### src/rtl/gc_tx_scheduler.sv
// gc_tx_scheduler: arbitrates key, label, table and mask sources into one registered output stream
module gc_tx_scheduler #(
   parameter int S      = 20,
   parameter int K      = 128,
   parameter int MAXRUN = 4
) (
   input  logic         clk,
   input  logic         rst,
   input  logic         start,
   input  logic         key_v,
   output logic         key_rdy,
   input  logic [K-1:0] key_d0,
   input  logic [K-1:0] key_d1,
   input  logic         lbl_v,
   output logic         lbl_rdy,
   input  logic [1:0]   lbl_en,
   input  logic [S-1:0] lbl_i0,
   input  logic [S-1:0] lbl_i1,
   input  logic [K-1:0] lbl_d0,
   input  logic [K-1:0] lbl_d1,
   input  logic         gt_v,
   output logic         gt_rdy,
   input  logic [S-1:0] gt_i,
   input  logic [K-1:0] gt_d0,
   input  logic [K-1:0] gt_d1,
   input  logic         msk_v,
   output logic         msk_rdy,
   input  logic [K-1:0] msk_d0,
   input  logic [K-1:0] msk_d1,
   output logic         out_v,
   input  logic         out_rdy,
   output logic [2:0]   out_tag,
   output logic [S-1:0] out_i0,
   output logic [S-1:0] out_i1,
   output logic [K-1:0] out_d0,
   output logic [K-1:0] out_d1,
   output logic [S-1:0] lbl_cnt,
   output logic [S-1:0] gt_cnt,
   output logic         done,
   output logic         err
);
   localparam int RW = $clog2(MAXRUN + 1);

   typedef enum logic [1:0] {IDLE, KEYS, STREAM, DONE} state_t;

   state_t        r_state, w_next;
   logic          r_out_v, r_err;
   logic [2:0]    r_tag;
   logic [S-1:0]  r_i0, r_i1, r_lbl_cnt, r_gt_cnt;
   logic [K-1:0]  r_d0, r_d1;
   logic [RW-1:0] r_run;
   logic          w_can, w_gk, w_gl, w_gg, w_gm;
   logic          w_xk, w_xl, w_xg, w_xm, w_bad, w_load, w_start;

   assign w_xk    = key_v & key_rdy;
   assign w_xl    = lbl_v & lbl_rdy;
   assign w_xg    = gt_v & gt_rdy;
   assign w_xm    = msk_v & msk_rdy;
   assign w_bad   = w_xl & (lbl_en == 2'b00);
   assign w_load  = w_xk | w_xg | w_xm | (w_xl & ~w_bad);
   // a finished session may only restart once its last mask has drained
   assign w_start = start & ((r_state == IDLE) | ((r_state == DONE) & ~r_out_v));

   assign out_v   = r_out_v;
   assign out_tag = r_tag;
   assign out_i0  = r_i0;
   assign out_i1  = r_i1;
   assign out_d0  = r_d0;
   assign out_d1  = r_d1;
   assign lbl_cnt = r_lbl_cnt;
   assign gt_cnt  = r_gt_cnt;
   assign err     = r_err;

   // state register
   always_ff @(posedge clk or posedge rst)
      if (rst) r_state <= IDLE;
      else     r_state <= w_next;

   // next-state: session walks keys -> stream -> done
   always_comb begin
      w_next = r_state;
      case (r_state)
         IDLE:    w_next = w_start ? KEYS : IDLE;
         KEYS:    w_next = w_xk ? STREAM : KEYS;
         STREAM:  w_next = w_xm ? DONE : STREAM;
         DONE:    w_next = w_start ? KEYS : DONE;
         default: w_next = IDLE;
      endcase
   end

   // grants: label beats table unless the waiting table record has hit its run limit
   always_comb begin
      w_can   = ~r_out_v | out_rdy;
      w_gk    = r_state == KEYS;
      w_gg    = (r_state == STREAM) & gt_v & (~lbl_v | (r_run == RW'(MAXRUN)));
      w_gl    = (r_state == STREAM) & lbl_v & ~w_gg;
      w_gm    = (r_state == STREAM) & ~lbl_v & ~gt_v;
      key_rdy = w_gk & w_can;
      lbl_rdy = w_gl & w_can;
      gt_rdy  = w_gg & w_can;
      msk_rdy = w_gm & w_can;
      done    = (r_state == DONE) & ~r_out_v;
   end

   // single output register stage, holds while stalled
   always_ff @(posedge clk or posedge rst)
      if (rst) begin
         r_out_v <= 1'b0;
         r_tag   <= 3'b000;
         r_i0    <= '1;
         r_i1    <= '1;
         r_d0    <= '0;
         r_d1    <= '0;
      end else begin
         r_out_v <= w_load | (r_out_v & ~out_rdy);
         if (w_xk) begin
            r_tag <= 3'b001;
            r_i0  <= '1;
            r_i1  <= '1;
            r_d0  <= key_d0;
            r_d1  <= key_d1;
         end
         if (w_xg) begin
            r_tag <= 3'b010;
            r_i0  <= {gt_i[S-2:0], 1'b0};
            r_i1  <= {gt_i[S-2:0], 1'b1};
            r_d0  <= gt_d0;
            r_d1  <= gt_d1;
         end
         if (w_xm) begin
            r_tag <= 3'b011;
            r_i0  <= '1;
            r_i1  <= '1;
            r_d0  <= msk_d0;
            r_d1  <= msk_d1;
         end
         if (w_xl & ~w_bad) begin
            r_tag <= {1'b1, lbl_en};
            r_i0  <= lbl_i0;
            r_i1  <= lbl_i1;
            r_d0  <= lbl_d0;
            r_d1  <= lbl_d1;
         end
      end

   // record counters, starvation run counter and sticky error
   always_ff @(posedge clk or posedge rst)
      if (rst) begin
         r_lbl_cnt <= '0;
         r_gt_cnt  <= '0;
         r_run     <= '0;
         r_err     <= 1'b0;
      end else if (w_start) begin
         r_lbl_cnt <= '0;
         r_gt_cnt  <= '0;
         r_run     <= '0;
         r_err     <= 1'b0;
      end else begin
         if (w_xl & ~w_bad) r_lbl_cnt <= r_lbl_cnt + S'(1);
         if (w_xg) r_gt_cnt <= r_gt_cnt + S'(1);
         if (w_bad) r_err <= 1'b1;
         r_run <= (w_xg | ~gt_v) ? '0 : (w_xl & (r_run != RW'(MAXRUN))) ? r_run + RW'(1) : r_run;
      end
endmodule

### config.mk
export PLATFORM = ihp-sg13g2
export DESIGN_NAME = gc_tx_scheduler
export DESIGN_NICKNAME = d
export VERILOG_FILES = /design/src/rtl/gc_tx_scheduler.sv
export SDC_FILE = /design/constraint.sdc
export NUM_CORES = 1
export LEC_CHECK = 0
export BUFFER_PORTS_ARGS = -buffer_cell sg13g2_buf_4
export CORE_AREA = 17 17 481 484
export CTS_BUF_LIST = sg13g2_buf_8
export DETAILED_ROUTE_END_ITERATION = 16
export DIE_AREA = 0 0 498 501
export GPL_ROUTABILITY_DRIVEN = 0
export SETUP_SLACK_MARGIN = 0.15
export SYNTH_ARGS = -nofsm -noshare
export SYNTH_HDL_FRONTEND = slang
export SYNTH_SLANG_ARGS = --single-unit
### constraint.sdc
create_clock -name clk -period 14.9 [get_ports clk]
set_input_delay 2.98 -clock clk [delete_from_list [all_inputs] [get_ports clk]]
set_output_delay 2.98 -clock clk [all_outputs]
set_load 0.05 [all_outputs]
* Word level (Yosys, flattened, before mapping)
Cells that the tools add are included.
** Storage, ports and cells
- Bits of input ports :: 1094
- Output and inout port bits :: 346
- Latch bits :: 0
- Flip-flop bits (word level) :: 346
- Memories :: 0
- Word-level logic and storage cells :: 93
- Bits in read-only memories :: 0
- Memory bits (writable) :: 0
** Cells by class
- Multiplexer cells :: 33
- Shift operators :: 0
- Equal/unequal tests :: 5
- Add/subtract/negate cells :: 3
- Reductions and logical operators :: 7
- Bitwise logic cells :: 34
- Divide/modulo/power cells :: 0
- Multipliers :: 0
- $lt $le $gt $ge :: 0
** Operator list (count)
- $mux W128 :: 8
- $mux W20 :: 11
- $add A20 B1 Y20 const B :: 2
- $mux W3 :: 7
- $and A1 B1 Y1 :: 20
- $or A1 B1 Y1 :: 8
- $pmux W2 S4 :: 1
- $not A1 Y1 :: 6
- $reduce_bool A2 Y1 :: 3
- $eq A2 B2 Y1 const B :: 2
- $logic_not A2 Y1 :: 2
- $mux W1 :: 4
- $mux W2 :: 2
- $reduce_bool A4 Y1 :: 1
- $add A3 B1 Y3 const B :: 1
- $eq A3 B3 Y1 const B :: 1
- $ne A3 B3 Y1 const B :: 1
- $reduce_bool A3 Y1 :: 1
- $eq A2 B1 Y1 const B :: 1

* Longest topological paths before layout
Gate-level depths: netlist (run 1).
- Depth in word-level cells :: 12
- Mapped depth :: 12
- Mapped depth without buffers :: 5

* Least setup slack after synthesis (run 1)
Ideal clock, no wire load.
- Kind :: input-to-output
- From :: input port gt_v
- To :: output port gt_rdy
- Data required time :: 11.920 ns
- Path buffers :: 5
- Cell stages on the path :: 8
- Arrival :: 3.739 ns
- Path slack :: 8.181 ns
- Cell sequence :: buf_8 -> nor2b_1 -> a21oi_1 -> buf_4 -> nor2_1 -> buf_8 -> buf_8 -> buf_4
** On the way
- Cells in the longest elaborated chain, start to end :: 3
** Ends and longest elaborated chain
- start: declaration :: RTL line 21 : input logic gt_v,
- $and A1 B1 Y1 (2 in series) :: RTL line 95 : w_gg = (r_state == STREAM) & gt_v & (~lbl_v | (r_run == RW'(MAXRUN)));
- $and A1 B1 Y1 :: RTL line 100 : gt_rdy = w_gg & w_can;
- end: declaration :: RTL line 22 : output logic gt_rdy,
Every way passes these cells.

* Worst setup path in the final report (run 1)
Ends and elaborated chain as after synthesis.

==> results of run 1 <==
state kept, by name, summed over array words and instances (netlist names):
| signal | cells |
|---|---|
| out_d0 | 128 |
| out_d1 | 128 |
| gt_cnt | 20 |
| lbl_cnt | 20 |
| out_i0 | 20 |
| out_i1 | 20 |
| out_tag | 3 |
| r_run | 3 |
| r_state | 2 |
| err | 1 |
| out_v | 1 |
metal layers:
layer / routed length, um / up-vias / global-route usage (%)
Metal1: - / 13300 / -
Metal2: 108900 / 14270 / 26.07
Metal3: 119700 / 1475 / 21.66
Metal4: 15160 / 125 / 1.417
Metal5: 2536 / - / 0.3158
synth_stat cells:
cell type / instances / share of area (%)
a21oi_1: 549 / 12
o21ai_1: 529 / 12
dfrbpq_1: 346 / 42
inv_1: 329 / 4.5
a22oi_1: 296 / 8.0
or2_1: 257 / 5.8
buf_2: 120 / 2.7
buf_4: 59 / 2.1
buf_8: 57 / 3.4
nand2_1: 51 / 0.93
buf_1: 44 / 0.80
nor2_1: 42 / 0.76
nand3_1: 20 / 0.45
nand4_1: 19 / 0.52
nand2b_1: 14 / 0.32
xor2_1: 14 / 0.51
xnor2_1: 10 / 0.36
and2_1: 9 / 0.20
nor2b_1: 8 / 0.18
or3_1: 6 / 0.19
nor4_1: 5 / 0.14
nand3b_1: 4 / 0.13
nor3_1: 4 / 0.091
a221oi_1: 3 / 0.11
mux2_1: 3 / 0.14
a21o_1: 2 / 0.064
and3_1: 2 / 0.064
and4_1: 2 / 0.073
buf_16: 2 / 0.23
or4_1: 2 / 0.073
nor3_2: 1 / 0.041
nor4_2: 1 / 0.055
worst max path at each step:
| stage | startpoint | to | slack (ns) | cells after the start |
|---|---|---|---|---|
| floorplan | rst | err$_DFFE_PP0P_ | 5.89 | 1 |
| global placement | gt_v | gt_rdy | 7.65 | 5 |
| detailed placement | gt_v | gt_rdy | 7.62 | 5 |
| CTS | gt_v | gt_rdy | 7.61 | 5 |
| global route | gt_v | gt_rdy | 7.52 | 5 |
| finish | gt_v | gt_rdy | 7.67 | 5 |
power by group:
group          internal, W  total [W]  switching [W]
logic             0.000830    0.00253        0.00169
registers          0.00181    0.00203       0.000222
clock network     0.000287   0.000574       0.000278
final cells by class:
type                    count  area (um^2)
fillers                 14710       154100
inverters                 329         1791
multi-input cells        1853        17490
repair buffers           1855        23900
clock buffers              58         1368
clock inverters             3        16.33
flip-flops and latches    346        16950
per-stage QoR:
step           hold WS [ns]  instance area (um^2)  util [%]
5_1_grt              0.3135                 61510     28.53
6_report             0.2941                 61510     28.53
3_5_place_dp         0.2839                 60130     27.89
3_3_place_gp         0.2782                 60130     27.89
4_1_cts              0.2940                 61510     28.53
2_1_floorplan        0.2665                 39930         -
worst reg2reg max path: cells and delay by family (launching register included):
family	cells	stage delay, ns
flops	1	0.22
simple gates	3	0.59
compound gates	2	0.19
buf+inv	11	2.38
kinds of logic after synthesis:
family	Yosys count	synth area share (%)
flip-flops	346	42.46
multiplexers	3	0.1364
XOR/XNOR	24	0.8727
AND/OR/NAND/NOR	447	10.06
buffers and inverters	611	13.75
AO/OA/AOI/OAI	1379	32.72
==> results.yml, run 1 <==
floorplanning:
  dieArea_um2: 249500
  die_h_um: 501
  coreArea_um2: 215600
  die_w_um: 498
  num_rows: 123
  ioPinCount: 1440
  tapCellCount: 0
  start_util_pct: 18.52
timing:
  period_share_pct: 48.50
  fin_skew_ns: 0.03339
  rsz0062_at_grt: "false"
  worstMarginPinSlew_ns: 0.5852
  timing.fmax_mhz: 138.4
  setup_viol: 0
  drv_fanout: 0
  finalWorstSetupSlack_ns: 7.673
  setup_tns_ns: 0
  slew_viol_final: 0
  final.min_clock_period_ns: 7.227
  final-hold-violation-count: 0
  max_slew_margin_pct: 76.66
worst_setup_path:
  path_common_cell: "buf_4"
  worstPathRequired_ns: 11.92
  cp_slowest_stage_delay_ns: 0.52
  timing.rr.end: "out_d0[109]$_DFFE_PP0P_"
  slowest_stage: "nor2_1"
  path_cells: "buf_4 > nor2b_1 > a21oi_1 > nor2_1 > buf_4"
  critPathLaunchType: "input pin"
  r2r-start: "r_state[0]$_DFF_PP0_"
  crit_fanout: 7
  crit_arrival_ns: 4.25
  r2r_slack_ns: 11.40
  critPathKind: "in2out"
  worst_setup_path_end_kind: "output port"
  critPathTopFamily: "simple AND/OR/NAND/NOR gates"
  crit_buf_inv: 2
  r2r_cells: 16
logic_synthesis:
  yosys_warnings: 1
  ys_seq_area_share_pct: 42.46
  ys_seq_elements: 346
  synth_cell_type_count: 32
  syn_area_um2: 39930
  avgSynthCellArea_um2: 14.21
  synthCells: 2810
  synth_nets: 3904
place:
  hpwl_um: 223300
  placed_cells: 4383
  io_buffers: 1438
  dp_slack_ns: 7.624
final_layout:
  finalNetCount: 5532
  diodes: 0
  area_delta_synth_final_pct: 54.06
  final_cells: 4444
  layout_commonest_cell: "buf_4"
  final_cell_mix: "buf_4 (1438), a21oi_1 (549), o21ai_1 (529)"
  drive_gt1_share_pct: 33.71
pwr:
  finalPower_w: 0.005134
  irDropWorstVdd_mv: 2.085
  powerDensity_nw_per_um2: 83.46
  p_leak_nw: 10070
clock_network:
  cts_resized: 0
  cts_sinks: 346
  clock_latency_ns: 0.36
  root_buffer: "buf_8"
  cts_buffers: 53
  cts_tree: "built"
  clkTransAtPathRegs_ns: 0.04
  ctsHoldBuffers: 0
  cts_setup_buffers: 0
  htreeDepth: 3
  cts_buffer_depth: 3
grt:
  grt_max_degree: 9
  antenna_found_initial: 15
  grt_first_pass_wirelength_um: 315700
  first_global_vias: 28910
  groute.usage.overall_pct: 12.25
  gr-total-overflow: 0
job:
  drv_cap: 0
route:
  drc: 0
  first_pass_iters: 5
  vias_per_cell: 6.564
  num_vias: 29170
  antenna_left: 0
  wl_per_cell_um: 55.43
  wirelength_um: 246300
  drt_iter0_markers: 2443
outcome:
  status: "complete, no violations"
min_path:
  hold_depth: 2
  worstHoldPathType: "reg2reg"
  hold_start: "out_i0[11]$_DFFE_PP1P_"
  min_to: "out_i0[11]$_DFFE_PP1P_"
(Power assumes the default switching activity.)
==> run 2, diff against run 1 <==
--- a/config.mk
+++ b/config.mk
@@ -5,11 +5,12 @@
 export SDC_FILE = /design/constraint.sdc
 export NUM_CORES = 1
 export LEC_CHECK = 0
+export ABC_AREA = 1
 export BUFFER_PORTS_ARGS = -buffer_cell sg13g2_buf_4
-export CORE_AREA = 17 17 481 484
+export CORE_AREA = 17 17 476 479
 export CTS_BUF_LIST = sg13g2_buf_8
 export DETAILED_ROUTE_END_ITERATION = 16
-export DIE_AREA = 0 0 498 501
+export DIE_AREA = 0 0 493 496
 export GPL_ROUTABILITY_DRIVEN = 0
 export SETUP_SLACK_MARGIN = 0.15
 export SYNTH_ARGS = -nofsm -noshare
==> constraint.sdc (replaced) <==
create_clock -name clk -period 5.9 [get_ports clk]
set_input_delay 1.18 -clock clk [delete_from_list [all_inputs] [get_ports clk]]
set_output_delay 1.18 -clock clk [all_outputs]
set_load 0.05 [all_outputs]
==> results.yml, run 2 <==
logic_synthesis:
  yosysMostFrequentCell: "o21ai_1"
  yosysTopAreaCell: "dfrbpq_1"
  synth_nets: 3943
  ys_seq_area_share_pct: 43.14
  synth_cell_type_count: 29
  ys.flop_type: "dfrbpq_1"
  synth_top_cell_area_share_pct: 43.14
  yosys_warnings: 1
  syn_area_um2: 39300
  synth.area.top_cells: "dfrbpq_1 (43%), o21ai_1 (14%), nand2_1 (11%)"
  synthCells: 2849
  avgSynthCellArea_um2: 13.80
  ys_top_cells_by_count: "o21ai_1 (619), nand2_1 (588), dfrbpq_1 (346), nand3_1 (273), nand2b_1 (259)"
  ys_seq_elements: 346
outcome:
  violations: "max-fanout violations"
  status: "finished with violations"
pwr:
  switching_share_pct: 39.41
  p_switching_w: 0.004535
  powerDensity_nw_per_um2: 186.6
  irDropWorstVdd_mv: 6.219
  pwr-share-comb_pct: 45.2
  pwr-share-seq_pct: 42.7
  p_leak_nw: 9713
  p_clk_share_pct: 12.1
  p_int_w: 0.006963
worst_setup_path:
  worst_setup_path_end_kind: "output port"
  crit_fanout: 7
  crit_arrival_ns: 2.52
  critPathKind: "in2out"
  worstPathRequired_ns: 4.72
  critPathLaunchType: "input pin"
  r2r_cells: 14
timing:
  fin_skew_ns: 0.02759
  worstMarginPinSlew_ns: 0.5003
  drv_fanout: 1
  final-hold-violation-count: 0
  period_share_pct: 62.67
  slew_viol_final: 0
  rsz0062_at_grt: "false"
  final.min_clock_period_ns: 3.697
  timing.fmax_mhz: 270.5
  setup_viol: 0
  finalWorstSetupSlack_ns: 2.203
  setup_tns_ns: 0
  max_slew_margin_pct: 80.05
floorplanning:
  die_w_um: 493
  die_h_um: 496
  dieArea_um2: 244500
  tapCellCount: 0
  coreArea_um2: 209700
  start_util_pct: 18.75
  ioPinCount: 1440
  num_rows: 121
clock_network:
  cts_sinks: 346
  cts_buffer_depth: 3
  clkTransAtPathRegs_ns: 0.03
  ctsHoldBuffers: 0
  cts_resized: 0
  htreeDepth: 3
  cts_buffers: 54
  cts_setup_buffers: 0
  clock_latency_ns: 0.36
  cts_tree: "built"
  root_buffer: "buf_8"
grt:
  antenna_found_initial: 11
  grt_first_pass_wirelength_um: 296800
  grt.busiest_layer: "Metal2"
  grt_use_metal2_pct: 25.62
  groute.usage.overall_pct: 11.74
  first_global_vias: 28190
  metal4_usage_pct: 0.4093
  grt_max_degree: 9
  gr-usage-metal3_pct: 21.26
  gr-total-overflow: 0
final_layout:
  drive_gt1_share_pct: 33.73
  area_delta_synth_final_pct: 56.92
  finalNetCount: 5611
  final_cells: 4532
  post-route-util_pct: 29.42
  layout_commonest_cell: "buf_4"
  fin_area_um2: 61680
  final_cell_mix: "buf_4 (1438), o21ai_1 (619), nand2_1 (588)"
job:
  drv_cap: 0
route:
  num_vias: 28360
  first_pass_iters: 6
  wl_per_cell_um: 51.43
  vias_per_cell: 6.259
  drc: 0
  antenna_left: 0
  drt_iter0_markers: 2359
  wirelength_um: 233100
place:
  placed_cells: 4461
  hpwl_um: 212600
  io_buffers: 1438
  dp_slack_ns: 1.858
  placed_cell_area_um2: 60240
min_path:
  hold_depth: 2
  worstHoldPathType: "reg2reg"
## run 2: routing by layer
layer | routed length, um | share of wire [%] | vias up
Metal1 | - | - | 13390
Metal2 | 105400 | 45 | 13710
Metal3 | 115800 | 50 | 1210
Metal4 | 11040 | 4.7 | 62
Metal5 | 831 | 0.36 | -
## run 2: cells by family after synthesis
group / after synthesis / synth area share [%]
AND/OR/NAND/NOR: 1234 / 25.75
AO/OA/AOI/OAI: 891 / 21.59
buffers and inverters: 378 / 9.521
flip-flops: 346 / 43.14
## run 2: cell type report
cell class,count,area [um^2]
antenna,8,43.55
clock buffer,57,1344
clock inverter,6,45.36
fill,14270,148000
inverter,120,665.9
multi-input combinational,2125,18610
sequential,346,16950
timing repair buffer,1870,24020
## run 2: stage by stage
step                hold WS, ns  total power [W]
floorplan                0.2668         0.007611
global placement         0.2953          0.01007
detailed placement       0.2972          0.01010
CTS                      0.3098          0.01146
global route             0.3241          0.01189
finish                   0.3083          0.01151
## run 2: path summary, 6_finish.rpt
path,start,end,slack (ns)
worst min register to register,gt_cnt[16]$_DFFE_PP0P_,gt_cnt[16]$_DFFE_PP0P_,0.31
max in group asynchronous,rst,gt_cnt[1]$_DFFE_PP0P_,3.34
min in group asynchronous,rst,out_d1[44]$_DFFE_PP0P_,1.11
worst min-delay path,gt_cnt[16]$_DFFE_PP0P_,gt_cnt[16]$_DFFE_PP0P_,0.31
worst max-delay path,out_rdy,gt_rdy,2.20
worst max register to register,out_v$_DFF_PP0_,out_d1[76]$_DFFE_PP0P_,2.82
## run 2: power groups by stage
stage	logic (W)	registers (W)	clock network, W
floorplan	0.00147	0.00614	0
global placement	0.00514	0.00492	0
detailed placement	0.00516	0.00494	0
CTS	0.00518	0.00491	0.00137
global route	0.00545	0.00497	0.00146
finish	0.00520	0.00492	0.00139
## run 2: worst max-delay path: stages
cell	delay, ns
buf_4	0.08
nor2b_2	0.04
nor2_2	0.08
nand3_1	0.33
inv_1	0.53
buf_4	0.27
==> run 3, diff against run 2 <==
--- a/config.mk
+++ b/config.mk
@@ -5,12 +5,12 @@
 export SDC_FILE = /design/constraint.sdc
 export NUM_CORES = 1
 export LEC_CHECK = 0
-export ABC_AREA = 1
+export ABC_AREA = 0
 export BUFFER_PORTS_ARGS = -buffer_cell sg13g2_buf_4
-export CORE_AREA = 17 17 476 479
+export CORE_AREA = 17 17 479 482
 export CTS_BUF_LIST = sg13g2_buf_8
 export DETAILED_ROUTE_END_ITERATION = 16
-export DIE_AREA = 0 0 493 496
+export DIE_AREA = 0 0 496 499
 export GPL_ROUTABILITY_DRIVEN = 0
 export SETUP_SLACK_MARGIN = 0.15
 export SYNTH_ARGS = -nofsm -noshare
==> constraint.sdc (replaced) <==
create_clock -name clk -period 3.19 [get_ports clk]
set_input_delay 0.638 -clock clk [delete_from_list [all_inputs] [get_ports clk]]
set_output_delay 0.638 -clock clk [all_outputs]
set_load 0.05 [all_outputs]
==> results.yml, run 3 (synthesis results as in run 1) <==
place:
  placed_cell_area_um2: 60700
  hpwl_um: 223000
  io_buffers: 1438
  placed_cells: 4425
grt:
  gr-usage-metal3_pct: 22.57
  groute.usage.overall_pct: 12.37
  grt_use_metal2_pct: 26.27
  grt_max_degree: 9
  antenna_found_initial: 19
  gr-total-overflow: 0
  metal4_usage_pct: 0.4354
  grt.busiest_layer: "Metal2"
  first_global_vias: 28780
  grt_first_pass_wirelength_um: 315200
floorplanning:
  ioPinCount: 1440
  tapCellCount: 0
  die_w_um: 496
  num_rows: 122
  coreArea_um2: 212700
  dieArea_um2: 247500
  start_util_pct: 18.77
  die_h_um: 499
worst_setup_path:
  worstPathRequired_ns: 2.55
  timing.rr.end: "out_d0[34]$_DFFE_PP0P_"
  critPathLaunchType: "input pin"
  critPathKind: "in2out"
  crit_arrival_ns: 1.66
  r2r_cells: 10
  crit_fanout: 5
  r2r-start: "out_v$_DFF_PP0_"
  r2r_slack_ns: 1.02
  worst_setup_path_end_kind: "output port"
final_layout:
  layout_commonest_cell: "buf_4"
  final_cells: 4489
  drive_gt1_share_pct: 34.43
  fillers: 14470
  final_cell_mix: "buf_4 (1444), a21oi_1 (549), o21ai_1 (529)"
  post-route-util_pct: 29.19
  fin_area_um2: 62090
  finalNetCount: 5574
  area_delta_synth_final_pct: 55.49
timing:
  timing.fmax_mhz: 434.3
  setup_viol: 0
  drv_fanout: 1
  max_slew_margin_pct: 84.04
  slew_viol_final: 0
  period_share_pct: 72.17
  worstMarginPinSlew_ns: 0.4001
  final-hold-violation-count: 0
  final.min_clock_period_ns: 2.302
  setup_tns_ns: 0
  fin_skew_ns: 0.01907
  rsz0062_at_grt: "false"
clock_network:
  root_buffer: "buf_8"
  cts_resized: 0
  cts_buffer_depth: 3
  ctsHoldBuffers: 0
  cts_tree: "built"
  cts_setup_buffers: 0
  cts_buffers: 53
  htreeDepth: 3
  clock_latency_ns: 0.36
  cts_sinks: 346
  clkTransAtPathRegs_ns: 0.03
pwr:
  p_leak_nw: 9875
  powerDensity_nw_per_um2: 386.5
  irDropWorstVdd_mv: 10.28
min_path:
  min_to: "out_i0[3]$_DFFE_PP1P_"
  hold_depth: 2
  worstHoldPathType: "reg2reg"
  hold_start: "out_i0[3]$_DFFE_PP1P_"
outcome:
  violations: "max-fanout violations"
  status: "finished with violations"
route:
  wl_per_cell_um: 55.23
  wirelength_um: 247900
  num_vias: 29190
  drc: 0
  first_pass_iters: 5
  antenna_left: 0
  vias_per_cell: 6.501
  drt_iter0_markers: 2475
job:
  drv_cap: 0
[run 3: changes by cell type in the layout (fill, tap and decap cells not counted), sizes merged, moves of 72 or more]
cell,change
nand2,-541
nand2b,-246
a21oi,+502
or2,+256
inv,+208
nand3,-253
o21ai,-90
a22oi,+72
[run 3: area by class of cell]
cell class / instances / area, um^2 / area share (%)
inverters: 329 / 1796 / 2.893
multi-input cells: 1853 / 17490 / 28.17
repair buffers: 1897 / 24470 / 39.41
clock buffers: 57 / 1344 / 2.166
flip-flops and latches: 346 / 16950 / 27.30
clock inverters: 5 / 29.03 / 0.04676
diodes: 2 / 10.89 / 0.01753
[run 3: metrics by stage]
step	setup WS (ns)	total power (W)	hold WS, ns
3_3_place_gp	0.6244	0.02120	0.2778
3_5_place_dp	0.5723	0.02129	0.2820
2_1_floorplan	0.8429	0.01571	0.2665
5_1_grt	0.7763	0.02495	0.3138
4_1_cts	0.8586	0.02387	0.2917
6_report	0.8877	0.02400	0.2915
[run 3: worst max path at each step]
| stage | cells after the start | from | slack (ns) | end |
|---|---|---|---|---|
| 3_3_place_gp | 10 | out_rdy | 0.62 | out_d0[83]$_DFFE_PP0P_ |
| 4_1_cts | 6 | gt_v | 0.86 | lbl_rdy |
| 3_5_place_dp | 10 | out_rdy | 0.57 | out_d0[106]$_DFFE_PP0P_ |
| 2_1_floorplan | 1 | rst | 0.84 | err$_DFFE_PP0P_ |
| 6_report | 6 | gt_v | 0.89 | lbl_rdy |
| 5_1_grt | 9 | r_state[0]$_DFF_PP0_ | 0.78 | out_d0[100]$_DFFE_PP0P_ |
[run 3: report_power, final]
group | total (W) | switching, W | internal [W]
Combinational | 0.0118 | 0.00784 | 0.00397
Sequential | 0.00957 | 0.00110 | 0.00847
Clock | 0.00262 | 0.00129 | 0.00132
Total | 0.0240 | 0.0102 | 0.0138
[run 3: metal layers]
| layer | wire length [um] | vias up |
|---|---|---|
| Metal1 | - | 13400 |
| Metal2 | 108900 | 14210 |
| Metal3 | 124300 | 1464 |
| Metal4 | 11970 | 114 |
| Metal5 | 2769 | - |
[run 3: critical path, stage by stage]
cell	delay (ns)
buf_4	0.07
nor2b_1	0.10
a221oi_1	0.31
buf_1	0.24
and2_1	0.16
buf_4	0.15
